## src/rtl/keypad4x4_emulator_if.sv

```systemverilog
// Key-queue handshake, scanner column drive and emulated row/status lines of the keypad emulator.
interface keypad4x4_emulator_if;
  logic [3:0] key_in;
  logic       key_valid;
  logic       key_ready;
  logic [3:0] col;
  logic [3:0] row;
  logic       pressed;
  logic       busy;
  logic       key_sent;

  modport master (
    output key_in, key_valid, col,
    input  key_ready, row, pressed, busy, key_sent
  );

  modport slave (
    input  key_in, key_valid, col,
    output key_ready, row, pressed, busy, key_sent
  );
endinterface

```

## src/rtl/keypad4x4_emulator.sv

```systemverilog
// 4x4 keypad far-end emulator: queued key codes are replayed as press/hold/gap on the row lines.
// Optional contact bounce before each hold: define KEYPAD_EMU_BOUNCE_EN.
module keypad4x4_emulator #(
  parameter int HOLD_TICKS = 5,
  parameter int GAP_TICKS  = 3,
  parameter int FIFO_DEPTH = 4,
  parameter int CNT_BITS   = 8
) (
  input  logic                  wClk20ms,
  input  logic                  rst,
  keypad4x4_emulator_if.slave   bus
);

  localparam int PTR_W = $clog2(FIFO_DEPTH);

`ifdef KEYPAD_EMU_BOUNCE_EN
  localparam int BOUNCE_TICKS = 3;
  typedef enum logic [1:0] {IDLE, HOLD, GAP, BOUNCE} state_t;
`else
  typedef enum logic [1:0] {IDLE, HOLD, GAP} state_t;
`endif

  logic [3:0]       r_mem [FIFO_DEPTH];
  logic [PTR_W-1:0] r_wptr;
  logic [PTR_W-1:0] r_rptr;
  logic [PTR_W:0]   r_count;
  logic             w_full;
  logic             w_empty;
  logic             w_push;
  logic             w_pop;

  state_t           r_state;
  state_t           w_state_nxt;
  logic [CNT_BITS-1:0] r_cnt;
  logic [CNT_BITS-1:0] w_cnt_nxt;
  logic [3:0]       r_key;
  logic [3:0]       w_key_nxt;
  logic             r_key_sent;
  logic             w_key_sent_nxt;
  logic             w_contact;
  logic [1:0]       w_col_idx;
  logic [1:0]       w_row_idx;
  logic [3:0]       w_row;

  assign w_full  = (r_count == (PTR_W+1)'(FIFO_DEPTH));
  assign w_empty = (r_count == '0);
  // Full is judged on the registered count, so a same-edge pop never frees a slot for a push.
  assign w_push  = bus.key_valid && !w_full;

  always_ff @(posedge wClk20ms or negedge rst) begin
    if (!rst) begin
      r_wptr  <= '0;
      r_rptr  <= '0;
      r_count <= '0;
    end else begin
      if (w_push) r_wptr <= r_wptr + 1'b1;
      if (w_pop)  r_rptr <= r_rptr + 1'b1;
      case ({w_push, w_pop})
        2'b10:   r_count <= r_count + 1'b1;
        2'b01:   r_count <= r_count - 1'b1;
        default: r_count <= r_count;
      endcase
    end
  end

  always_ff @(posedge wClk20ms) begin
    if (w_push) r_mem[r_wptr] <= bus.key_in;
  end

  always_ff @(posedge wClk20ms or negedge rst) begin
    if (!rst) begin
      r_state    <= IDLE;
      r_cnt      <= '0;
      r_key      <= '0;
      r_key_sent <= 1'b0;
    end else begin
      r_state    <= w_state_nxt;
      r_cnt      <= w_cnt_nxt;
      r_key      <= w_key_nxt;
      r_key_sent <= w_key_sent_nxt;
    end
  end

  always_comb begin
    w_state_nxt    = r_state;
    w_cnt_nxt      = r_cnt;
    w_key_nxt      = r_key;
    w_key_sent_nxt = 1'b0;
    w_pop          = 1'b0;
    w_contact      = 1'b0;
    case (r_state)
      IDLE: begin
        if (!w_empty) begin
          w_pop     = 1'b1;
          w_key_nxt = r_mem[r_rptr];
`ifdef KEYPAD_EMU_BOUNCE_EN
          w_cnt_nxt   = CNT_BITS'(BOUNCE_TICKS - 1);
          w_state_nxt = BOUNCE;
`else
          w_cnt_nxt   = CNT_BITS'(HOLD_TICKS - 1);
          w_state_nxt = HOLD;
`endif
        end
      end
`ifdef KEYPAD_EMU_BOUNCE_EN
      BOUNCE: begin
        // closed / open / closed as the counter runs 2, 1, 0
        w_contact = (r_cnt != CNT_BITS'(1));
        if (r_cnt == '0) begin
          w_cnt_nxt   = CNT_BITS'(HOLD_TICKS - 1);
          w_state_nxt = HOLD;
        end else begin
          w_cnt_nxt = r_cnt - 1'b1;
        end
      end
`endif
      HOLD: begin
        w_contact = 1'b1;
        if (r_cnt == '0) begin
          w_key_sent_nxt = 1'b1;
          w_cnt_nxt      = CNT_BITS'(GAP_TICKS - 1);
          w_state_nxt    = GAP;
        end else begin
          w_cnt_nxt = r_cnt - 1'b1;
        end
      end
      GAP: begin
        if (r_cnt == '0) w_state_nxt = IDLE;
        else             w_cnt_nxt   = r_cnt - 1'b1;
      end
      default: w_state_nxt = IDLE;
    endcase
  end

  always_comb begin
    w_col_idx = 2'd0;
    w_row_idx = 2'd0;
    case (r_key)
      4'h1: begin w_col_idx = 2'd0; w_row_idx = 2'd0; end
      4'h4: begin w_col_idx = 2'd0; w_row_idx = 2'd1; end
      4'h7: begin w_col_idx = 2'd0; w_row_idx = 2'd2; end
      4'hE: begin w_col_idx = 2'd0; w_row_idx = 2'd3; end
      4'h2: begin w_col_idx = 2'd1; w_row_idx = 2'd0; end
      4'h5: begin w_col_idx = 2'd1; w_row_idx = 2'd1; end
      4'h8: begin w_col_idx = 2'd1; w_row_idx = 2'd2; end
      4'h0: begin w_col_idx = 2'd1; w_row_idx = 2'd3; end
      4'h3: begin w_col_idx = 2'd2; w_row_idx = 2'd0; end
      4'h6: begin w_col_idx = 2'd2; w_row_idx = 2'd1; end
      4'h9: begin w_col_idx = 2'd2; w_row_idx = 2'd2; end
      4'hF: begin w_col_idx = 2'd2; w_row_idx = 2'd3; end
      4'hA: begin w_col_idx = 2'd3; w_row_idx = 2'd0; end
      4'hB: begin w_col_idx = 2'd3; w_row_idx = 2'd1; end
      4'hC: begin w_col_idx = 2'd3; w_row_idx = 2'd2; end
      default: begin w_col_idx = 2'd3; w_row_idx = 2'd3; end
    endcase
  end

  // Row follows col combinationally so the scanner sees the contact within its own strobe.
  always_comb begin
    w_row = 4'hF;
    if (w_contact && !bus.col[w_col_idx]) w_row[w_row_idx] = 1'b0;
  end

  assign bus.row       = w_row;
  assign bus.pressed   = w_contact;
  assign bus.busy      = (r_state != IDLE) || !w_empty;
  assign bus.key_ready = !w_full;
  assign bus.key_sent  = r_key_sent;

endmodule

```

## src/flat_wrapper.sv

```systemverilog
// flat-port wrapper written by rule: the top's interface ports become plain ports
module keypad4x4_emulator_flat 
#(
  parameter int HOLD_TICKS = 5,
  parameter int GAP_TICKS  = 3,
  parameter int FIFO_DEPTH = 4,
  parameter int CNT_BITS   = 8
)
  (wClk20ms, rst, bus_key_in, bus_key_valid, bus_col, bus_key_ready, bus_row, bus_pressed, bus_busy, bus_key_sent);
  keypad4x4_emulator_if bus_i ();
  input  logic wClk20ms;
  input  logic rst;
  input wire logic [$bits(bus_i.key_in)-1:0] bus_key_in;
  input wire logic [$bits(bus_i.key_valid)-1:0] bus_key_valid;
  input wire logic [$bits(bus_i.col)-1:0] bus_col;
  output wire logic [$bits(bus_i.key_ready)-1:0] bus_key_ready;
  output wire logic [$bits(bus_i.row)-1:0] bus_row;
  output wire logic [$bits(bus_i.pressed)-1:0] bus_pressed;
  output wire logic [$bits(bus_i.busy)-1:0] bus_busy;
  output wire logic [$bits(bus_i.key_sent)-1:0] bus_key_sent;
  assign bus_i.key_in = bus_key_in;
  assign bus_i.key_valid = bus_key_valid;
  assign bus_i.col = bus_col;
  assign bus_key_ready = bus_i.key_ready;
  assign bus_row = bus_i.row;
  assign bus_pressed = bus_i.pressed;
  assign bus_busy = bus_i.busy;
  assign bus_key_sent = bus_i.key_sent;
  keypad4x4_emulator #(.HOLD_TICKS(HOLD_TICKS), .GAP_TICKS(GAP_TICKS), .FIFO_DEPTH(FIFO_DEPTH), .CNT_BITS(CNT_BITS)) u_core (.wClk20ms(wClk20ms), .rst(rst), .bus(bus_i));
endmodule
```

## config.mk

```make
export PLATFORM = asap7
export DESIGN_NAME = keypad4x4_emulator_flat
export DESIGN_NICKNAME = d
export VERILOG_FILES = /design/src/rtl/keypad4x4_emulator_if.sv /design/src/rtl/keypad4x4_emulator.sv /design/src/flat_wrapper.sv
export SDC_FILE = /design/constraint.sdc
export NUM_CORES = 1
export LEC_CHECK = 0
export CAP_MARGIN = 30
export CORE_ASPECT_RATIO = 0.75
export CORE_UTILIZATION = 65
export CORNER = TC
export DETAILED_ROUTE_END_ITERATION = 8
export DONT_BUFFER_PORTS = 1
export PLACE_DENSITY = 0.84
export SYNTH_ARGS = -nofsm -noshare
export SYNTH_HDL_FRONTEND = slang
export SYNTH_SLANG_ARGS = --single-unit
```

## constraint.sdc

```tcl
# times in ps, capacitances in fF
create_clock -name wClk20ms -period 528 [get_ports wClk20ms]
set_clock_uncertainty 5 [all_clocks]
set_input_delay 52.8 -clock wClk20ms [delete_from_list [all_inputs] [get_ports wClk20ms]]
set_output_delay 52.8 -clock wClk20ms [all_outputs]
set_load 10 [all_outputs]
```

==> results of run 1 <==
[state kept, by name, indices dropped and copies added (netlist names)]
signal / cells
u_core.r_key: 4
u_core.r_mem: 16
u_core.bus.key_sent: 1
u_core.r_wptr: 2
u_core.r_count: 3
u_core.r_rptr: 2
u_core.r_state: 2
u_core.r_cnt: 8
[worst max-delay path, cell delays in order, from the launching register on]
cell,delay [ps]
DFFASRHQNx1,98
XOR2x1,39
NOR3x1,21
AO21x1,25
AO221x1,41
OR4x1,77
[kinds of logic (layout without fill, tap and decap cells)]
kind of cell	count (synthesis)	after routing	share of synthesized area
flops	38	38	0.424
other cells	1	22	0.00143
xor+xnor	10	10	0.0527
buf+inv	40	42	0.0736
simple gates	81	81	0.243
compound gates	60	60	0.205
[per-layer routing]
metal,share of wire,track usage,vias up
M1,-,-,801
M2,0.40,0.187,1101
M3,0.45,0.146,143
M4,0.11,0.0277,18
M5,0.028,0.0253,0
M6,0,0,0
M7,0,0,-
[through the flow]
step	cell area, um^2	worst slack [ps]	hold WS [ps]	power, mW	util
floorplan	31.6	214	26.6	0.463	-
global placement	31.8	181	27.0	0.469	0.711
detailed placement	31.8	180	27.0	0.473	0.711
CTS	32.8	117	2.07	0.514	0.734
global route	32.8	107	0.167	0.532	0.734
finish	32.8	116	3.05	0.515	0.734
[cells in the final DEF (no fill, tap or decap)]
cell / Yosys / layout
AND2x2: 6 / 6
AND3x1: 16 / 16
AND4x1: 6 / 6
AND4x2: 1 / 1
AND5x1: 1 / 1
AO211x2: 1 / 1
AO21x1: 30 / 30
AO221x1: 4 / 4
AO22x1: 1 / 1
AO32x1: 1 / 1
AOI21x1: 5 / 5
BUFx2: 5 / 11
DFFASRHQNx1: 22 / 22
DFFHQNx1: 16 / 16
INVx1: 28 / 29
INVx3: 0 / 1
INVx5: 0 / 1
NAND2x1: 19 / 19
NAND3x1: 1 / 1
NOR2x1: 17 / 17
NOR3x1: 1 / 1
OA211x2: 6 / 6
OA21x2: 7 / 7
OA33x2: 1 / 1
OAI21x1: 4 / 4
OR2x2: 2 / 2
OR3x1: 6 / 6
OR4x1: 4 / 4
OR5x1: 1 / 1
TIEHIx1: 1 / 22
XNOR2x2: 8 / 8
XOR2x1: 1 / 1
XOR2x2: 1 / 1
[area by class of cell]
| class | instances | area [um^2] | share of cell area |
|---|---|---|---|
| Sequential cell | 38 | 13.0 | 0.396 |
| Inverter | 28 | 1.22 | 0.0373 |
| Clock buffer | 5 | 0.365 | 0.0111 |
| Multi-Input combinational cell | 151 | 15.4 | 0.469 |
| Timing Repair Buffer | 6 | 0.437 | 0.0133 |
| Tie cell | 22 | 0.962 | 0.0293 |
| Clock inverter | 3 | 0.219 | 0.00666 |
| Tap cell | 42 | 1.22 | 0.0373 |
[power groups by stage]
stage	logic, mW	registers, mW	clock network, mW
after floorplan	0.282	0.181	0
after global placement	0.265	0.205	0
after detailed placement	0.268	0.205	0
after CTS	0.270	0.201	0.0416
after global routing	0.283	0.205	0.0440
final	0.271	0.202	0.0413
[worst paths after layout]
| kind | end | slack (ps) | depth (start not counted) |
|---|---|---|---|
| max in group asynchronous | u_core.r_key[0] | 473 | 2 |
| setup / recovery | bus_row[0] | 116 | 5 |
| setup reg to reg | u_core.r_cnt[2] | 224 | 6 |
| min in group asynchronous | u_core.r_state[1] | 12 | 2 |
| hold reg to reg | u_core.r_cnt[7] | 51 | 1 |
| hold / removal | u_core.r_mem[3][1] | 3 | 2 |
==> results_dict.tcl, run 1 <==
set metrics [dict create \
    status "finished, final reports clean" \
    p_leak_nw 21.3 \
    place.gp.congestion 0.545 \
    clkTransAtPathRegs_ps 37 \
    synth_top_cell_area_share 0.272 \
    yosysSeqAreaShare 0.424 \
    synthTopCellsByCount "AO21x1 (30), INVx1 (28), DFFASRHQNx1 (22), NAND2x1 (19), NOR2x1 (17)" \
    wl_m2_um 191 \
    clock_path_buffers 2 \
    die_area_um2 79.0 \
    path_max_fanout 11 \
    fillers 247 \
    finalHoldViolCount 0 \
    r2r_start "u_core.r_state[0]" \
    cts_setup_buffers 0 \
    drc 0 \
    diodes 0 \
    internal_power_mw 0.288 \
    vias 2063 \
    design.portCount 19 \
    finalNetCount 263 \
    start_kind "flip-flop" \
    setup_violations 0 \
    syn_avg_cell_area_um2 0.133 \
    end_kind "output pin" \
    dp_cells 281 \
    synthCells 230 \
    numPortBuffers 0 \
    tightest_slew_ps 116 \
    h-tree-depth 2 \
    cp-startpoint "u_core.r_key[1]" \
    fmax_mhz 2430 \
    max-cap-violations 0 \
    power.switching_mw 0.226 \
    drt_first_pass_iters 4 \
    fin_crit_sh 0.780 \
    cts_buffers 5 \
    dpl.hpwl_um 350 \
    rows 21 \
    wl_m4_um 54 \
    swShare 0.440 \
    clkLatencyLatePin_ps 55 \
    async_flop_share 0.579 \
    wl_um 472 \
    wl_m3_um 212 \
    cts_tree "built" \
    slew_viol_final 0 \
    drive_gt1_frac 0.182 \
    ir_drop_v 0.00505 \
    grt_usage 0.0786 \
    hold_class "primary input to flip-flop" \
    synth-seq-cells 38 \
    synthesis.area_um2 30.7 \
    ant_nets 0 \
    die_width_um 9.93 \
    rsz0062_at_grt "false" \
    synth.area.top_cells "DFFASRHQNx1 (27%), DFFHQNx1 (15%), AO21x1 (8.6%), NAND2x1 (5.4%), NOR2x1 (4.8%)" \
    synthDistinctLibCells 33 \
    gr-total-overflow 0 \
    crit_required_ps 470 \
    first_global_vias 1726 \
    cts-resized-gates 0 \
    fp.dieH_um 7.95 \
    syn_to_final_growth_pct 6.94 \
    finalCriticalPeriod_ps 412 \
    via_per_inst 6.99 \
    slew_headroom 0.639 \
    clock_sinks 38 \
    synthFlopType "DFFASRHQNx1" \
    clkPwrFrac 0.080 \
    wire_per_inst_um 1.60 \
    critPathKind "flip-flop to output pin" \
    seqPwrFrac 0.392 \
    power_density_mw_per_mm2 15700 \
    grt_max_degree 23 \
    start_util 0.687 \
    coreArea_um2 44.7 \
    pwr-share-comb 0.527 \
    postCtsHoldBufs 6 \
    yosys_warnings 1 \
    synth.most_common_cell "AO21x1" \
    finalNonFillerCells 295 \
    worstHoldStart "bus_key_in[1]" \
    clockRootBuffer "BUFx2" \
    drtIter0Drc 51 \
    cp.arrival_ps 354 \
    yosysTopAreaCell "DFFASRHQNx1" \
    fin_setup_tns_ps 0 \
    grt_pass1_wl_um 796 \
]
Note: power is estimated with default switching activity, not from simulation.
==> run 2, diff against run 1 <==
--- a/config.mk
+++ b/config.mk
@@ -5,13 +5,14 @@
 export SDC_FILE = /design/constraint.sdc
 export NUM_CORES = 1
 export LEC_CHECK = 0
+export ABC_AREA = 1
 export CAP_MARGIN = 30
 export CORE_ASPECT_RATIO = 0.75
-export CORE_UTILIZATION = 65
+export CORE_UTILIZATION = 63
 export CORNER = TC
 export DETAILED_ROUTE_END_ITERATION = 8
 export DONT_BUFFER_PORTS = 1
-export PLACE_DENSITY = 0.84
+export PLACE_DENSITY = 0.81
 export SYNTH_ARGS = -nofsm -noshare
 export SYNTH_HDL_FRONTEND = slang
 export SYNTH_SLANG_ARGS = --single-unit
==> constraint.sdc (replaced) <==
# times in ps, capacitances in fF
create_clock -name wClk20ms -period 400 [get_ports wClk20ms]
set_clock_uncertainty 5 [all_clocks]
set_input_delay 40 -clock wClk20ms [delete_from_list [all_inputs] [get_ports wClk20ms]]
set_output_delay 40 -clock wClk20ms [all_outputs]
set_load 10 [all_outputs]
==> results_dict.tcl, run 2 <==
set metrics [dict create \
    status "finished, final reports clean" \
    final_cell_mix "NAND2x1 (34), OAI21x1 (30), INVx1 (28), NOR2x1 (24)" \
    grt_max_degree 23 \
    syn_to_final_growth_pct 10.3 \
    p_leak_nw 25.4 \
    fmax_mhz 2620 \
    syn_avg_cell_area_um2 0.133 \
    wl_um 491 \
    ant_nets 0 \
    regMostFlops "u_core.r_mem" \
    async_flop_share 0.579 \
    ff2ff_setup_slack_ps 103 \
    drtIter0Drc 31 \
    grt_pass1_wl_um 837 \
    die_width_um 10.5 \
    cts-resized-gates 0 \
    clockRootBuffer "BUFx2" \
    diodes 0 \
    multiInputGateArea_um2 18.9 \
    slew_viol_final 0 \
    cts_tree "built" \
    synth-seq-cells 38 \
    finalHoldViolCount 0 \
    synthDistinctLibCells 29 \
    fin_crit_sh 0.955 \
    finalCriticalPeriod_ps 382 \
    fillers 265 \
    first_global_vias 1947 \
    synthTopCellsByCount "NAND2x1 (34), OAI21x1 (30), INVx1 (28), NOR2x1 (24), DFFASRHQNx1 (22)" \
    clkLatencyLatePin_ps 53 \
    ff2ff_path_depth 6 \
    critPathKind "flip-flop to output pin" \
    vias 2148 \
    wl_m4_um 39 \
    seq_area_um2 13.0 \
    setup_violations 0 \
    synth.most_common_cell "NAND2x1" \
    synth_top_cell_area_share 0.244 \
    numPortBuffers 0 \
    grt_usage 0.0736 \
    final_common_cell "NAND2x1" \
    design.portCount 19 \
    path_max_fanout 6 \
    dpl.hpwl_um 395 \
    drive_gt1_frac 0.212 \
    clkTransAtPathRegs_ps 37 \
    hold_ws_ps 1.85 \
    cp.arrival_ps 337 \
    finalNetCount 302 \
    drc 0 \
    synthesis.area_um2 34.1 \
    fp.dieH_um 8.38 \
    wl_m2_um 220 \
    rsz0062_at_grt "false" \
    via_per_inst 6.36 \
    slew_headroom 0.690 \
    gr-total-overflow 0 \
    start_kind "flip-flop" \
    drt_first_pass_iters 3 \
    power_density_mw_per_mm2 21000 \
    largest_register_ffs 16 \
    start_util 0.653 \
    coreArea_um2 52.3 \
    yosysSeqAreaShare 0.381 \
    die_area_um2 88.0 \
    ir_drop_v 0.00916 \
    hold_class "primary input to async pin" \
    top_regs "u_core.r_mem: 16 flops, u_core.r_cnt: 8 flops, u_core.r_key: 4 flops" \
    h-tree-depth 2 \
    crit_required_ps 355 \
    clock_path_buffers 2 \
    max-cap-violations 0 \
    clock_sinks 38 \
    wl_m3_um 220 \
    end_kind "output pin" \
    r2r-end "u_core.r_mem[2][2]" \
    wire_per_inst_um 1.45 \
    yosys_warnings 1 \
    synthCells 257 \
    tightest_slew_ps 99.2 \
    yosysTopAreaCell "DFFASRHQNx1" \
    synth.area.top_cells "DFFASRHQNx1 (24%), DFFHQNx1 (14%), OAI21x1 (10%), NAND2x1 (8.7%), NOR2x1 (6.1%)" \
    place.gp.congestion 0.518 \
    cts_buffers 5 \
    fin_setup_tns_ps 0 \
    synthFlopType "DFFASRHQNx1" \
    rows 23 \
    r2r_start "u_core.r_count[0]" \
]
[run 2: cell types whose count changed in the layout (fill, tap and decap cells not counted), sizes merged, moves of 4 or more]
cell	delta
NAND2	+19
AND4	-5
NOR2	+11
AO221	-4
AOI21	+10
AND3	-11
XNOR2	-6
NAND3	+5
AND2	+6
OAI21	+26
BUF	+10
AO21	-13
OA211	-5
[run 2: worst max-delay path by stage]
| stage | from | endpoint | cells past startpoint | slack, ps |
|---|---|---|---|---|
| after floorplan | u_core.r_state[0] | bus_row[0] | 4 | 91 |
| after global placement | u_core.r_key[1] | bus_row[0] | 7 | 80 |
| after detailed placement | u_core.r_key[1] | bus_row[1] | 6 | 76 |
| after CTS | u_core.r_key[1] | bus_row[1] | 6 | 9 |
| after global routing | u_core.r_key[3] | bus_row[0] | 7 | 0.8 |
| final | u_core.r_key[3] | bus_row[0] | 7 | 18 |
[run 2: timing repair]
action | CTS | global route
endpoints found under the setup margin | 0 | 4
endpoints found under the hold margin | 39 | 2
hold buffers | 7 | 2
setup buffers | 0 | 4
[run 2: metrics by stage]
stage | cell area, um^2 | setup slack (ps) | utilization | cells | power [mW]
2_1_floorplan | 35.1 | 91.3 | - | 278 | 0.693
3_3_place_gp | 35.8 | 80.3 | 0.685 | 317 | 0.715
3_5_place_dp | 35.8 | 76.4 | 0.685 | 317 | 0.720
4_1_cts | 37.1 | 9.25 | 0.708 | 332 | 0.783
5_1_grt | 37.7 | 0.806 | 0.720 | 338 | 0.823
6_report | 37.7 | 18.1 | 0.720 | 338 | 0.792
[run 2: cell type report]
cell class / count / share of cell area
multi-input cells: 177 / 0.501
flip-flops and latches: 38 / 0.345
inverters: 32 / 0.0395
well taps: 46 / 0.0356
repair buffers: 15 / 0.0344
tie cells: 22 / 0.0255
clock buffers: 6 / 0.0151
clock inverters: 2 / 0.00387
[run 2: routing by layer]
metal  vias up  global-route usage  part of all wire
M4          13              0.0260             0.079
M2        1174               0.191              0.45
M7           -                   0                 0
M1         875                   -                 -
M6           0                   0                 0
M5           0              0.0195             0.022
M3          86               0.127              0.45
[run 2: logic make-up after synthesis]
logic type / share of synthesized area
other: 0.00128
AND/OR/NAND/NOR: 0.280
AO/OA/AOI/OAI: 0.240
XOR/XNOR: 0.0329
buffers and inverters: 0.0653
flip-flops: 0.381
[run 2: critical path: stages (launching register included)]
cell and delay (ps):
DFFASRHQNx1 97, INVx2 33, NOR2x1 24, NAND2x1 16, NAND2x1 23, NAND2x1 20
INVx1 12, NAND3x1 55
[run 2: power breakdown]
part	internal, mW	total (mW)	switching [mW]
Combinational	0.187	0.477	0.290
Sequential	0.192	0.252	0.0603
Clock	0.0253	0.0629	0.0377
==> run 3, diff against run 2 <==
--- a/config.mk
+++ b/config.mk
@@ -5,7 +5,6 @@
 export SDC_FILE = /design/constraint.sdc
 export NUM_CORES = 1
 export LEC_CHECK = 0
-export ABC_AREA = 1
 export CAP_MARGIN = 30
 export CORE_ASPECT_RATIO = 0.75
 export CORE_UTILIZATION = 63
@@ -13,6 +12,7 @@
 export DETAILED_ROUTE_END_ITERATION = 8
 export DONT_BUFFER_PORTS = 1
 export PLACE_DENSITY = 0.81
+export SLEW_MARGIN = 30
 export SYNTH_ARGS = -nofsm -noshare
 export SYNTH_HDL_FRONTEND = slang
 export SYNTH_SLANG_ARGS = --single-unit
==> results_dict.tcl, run 3 (synthesis gave the netlist of run 1 again) <==
set metrics [dict create \
    gr-total-overflow 0 \
    largest_register_ffs 16 \
    cts_tree "built" \
    hold_class "primary input to async pin" \
    status "finished, final reports clean" \
    drc 0 \
    tightest_slew_ps 110 \
    r2r_start "u_core.r_cnt[0]" \
    slew_headroom 0.655 \
    drtIter0Drc 62 \
    rows 22 \
    regMostFlops "u_core.r_mem" \
    wl_m3_um 197 \
    vias 2096 \
    fin_setup_tns_ps 0 \
    diodes 0 \
    clkTransAtPathRegs_ps 38 \
    cp-startpoint "u_core.r_key[0]" \
    setup_violations 0 \
    finalNetCount 273 \
    fmax_mhz 2680 \
    grt_usage 0.0744 \
    wire_per_inst_um 1.58 \
    first_global_vias 1710 \
    wl_m4_um 61 \
    coreArea_um2 47.5 \
    clockRootBuffer "BUFx2" \
    ff2ff_path_depth 5 \
    crit_required_ps 355 \
    die_area_um2 80.9 \
    design.portCount 19 \
    via_per_inst 6.83 \
    syn_to_final_growth_pct 10.7 \
    numPortBuffers 0 \
    hold_ws_ps 1.91 \
    path_cells "BUFx3 -> XOR2x2 -> AND3x1 -> AO221x1 -> OR4x1" \
    ff2ff_setup_slack_ps 113 \
    start_kind "flip-flop" \
    finalHoldViolCount 0 \
    cp.arrival_ps 328 \
    p_leak_nw 22.7 \
    finalNonFillerCells 307 \
    final_cell_mix "AO21x1 (30), INVx1 (28), DFFASRHQNx1 (22), TIEHIx1 (22), NAND2x1 (19)" \
    setup_slack_ps 26.7 \
    slew_viol_final 0 \
    place.gp.congestion 0.545 \
    wl_m2_um 211 \
    cts_buffers 5 \
    total_power_mw 0.712 \
    fp.dieH_um 8.04 \
    critPathMaxStageDelay_ps 86 \
    final_common_cell "AO21x1" \
    dpl.hpwl_um 362 \
    finalCriticalPeriod_ps 373 \
    die_width_um 10.1 \
    drive_gt1_frac 0.217 \
    fin_crit_sh 0.933 \
    power_density_mw_per_mm2 21000 \
    critPathKind "flip-flop to output pin" \
    wl_um 484 \
    top_regs "u_core.r_mem: 16 flops, u_core.r_cnt: 8 flops, u_core.r_key: 4 flops" \
    clock_path_buffers 2 \
    cts-resized-gates 0 \
    crit_path_top_delay_cell "DFFASRHQNx1" \
    ir_drop_v 0.00671 \
    ant_nets 0 \
    h-tree-depth 2 \
    grt_pass1_wl_um 778 \
    grt_max_degree 23 \
    drt_first_pass_iters 3 \
    start_util 0.647 \
    r2r-end "u_core.r_cnt[6]" \
    end_kind "output pin" \
    path_max_fanout 8 \
    clkLatencyLatePin_ps 54 \
    dpl_worst_slack_ps 73.6 \
    dp_cells 285 \
    rsz0062_at_grt "false" \
    clock_sinks 38 \
    critPathCapture "bus_row[0]" \
    max-cap-violations 0 \
]
run 3: timing repair:
item	in CTS	in global routing
endpoints found under the hold margin	38	6
endpoints found under the setup margin	0	2
setup buffers	0	5
hold buffers	6	3
run 3: stage by stage:
step                cell area (um^2)  utilization
floorplan                       31.6            -
global placement                32.0        0.675
detailed placement              32.0        0.675
CTS                             33.3        0.702
global route                    34.0        0.716
finish                          34.0        0.716
run 3: critical path, delay by kind of cell (launching register included):
family / cells / cell delay (ps)
AND/OR/NAND/NOR: 2 / 93
flip-flops: 1 / 86
AO/OA/AOI/OAI: 1 / 37
buffers and inverters: 1 / 32
XOR/XNOR: 1 / 26
run 3: how the worst min path moves through the flow:
stage / end / startpoint
after floorplan: u_core.bus.key_sent / rst
after global placement: u_core.r_cnt[6] / rst
after detailed placement: u_core.r_cnt[6] / rst
after CTS: u_core.r_mem[0][0] / bus_key_in[0]
after global routing: u_core.r_cnt[3] / rst
final: u_core.r_cnt[0] / rst
run 3: metal layers:
metal,part of all wire,up-vias,track usage
M7,0,-,0
M6,0,0,0
M5,0.027,0,0.0218
M4,0.13,17,0.0311
M3,0.41,131,0.121
M2,0.44,1126,0.197
M1,-,822,-
run 3: layout make-up:
type                            count  area [um^2]
Clock buffer                        8        0.846
Fill cell                         272         13.5
Inverter                           28         1.22
Multi-Input combinational cell    151         15.4
Sequential cell                    38         13.0
Tap cell                           44         1.28
Tie cell                           22        0.962
Timing Repair Buffer               16         1.27
run 3: where the power goes:
group	switching (mW)	internal, mW
clock	0.0360	0.0360
combinational	0.197	0.184
sequential	0.0651	0.194
total	0.298	0.414
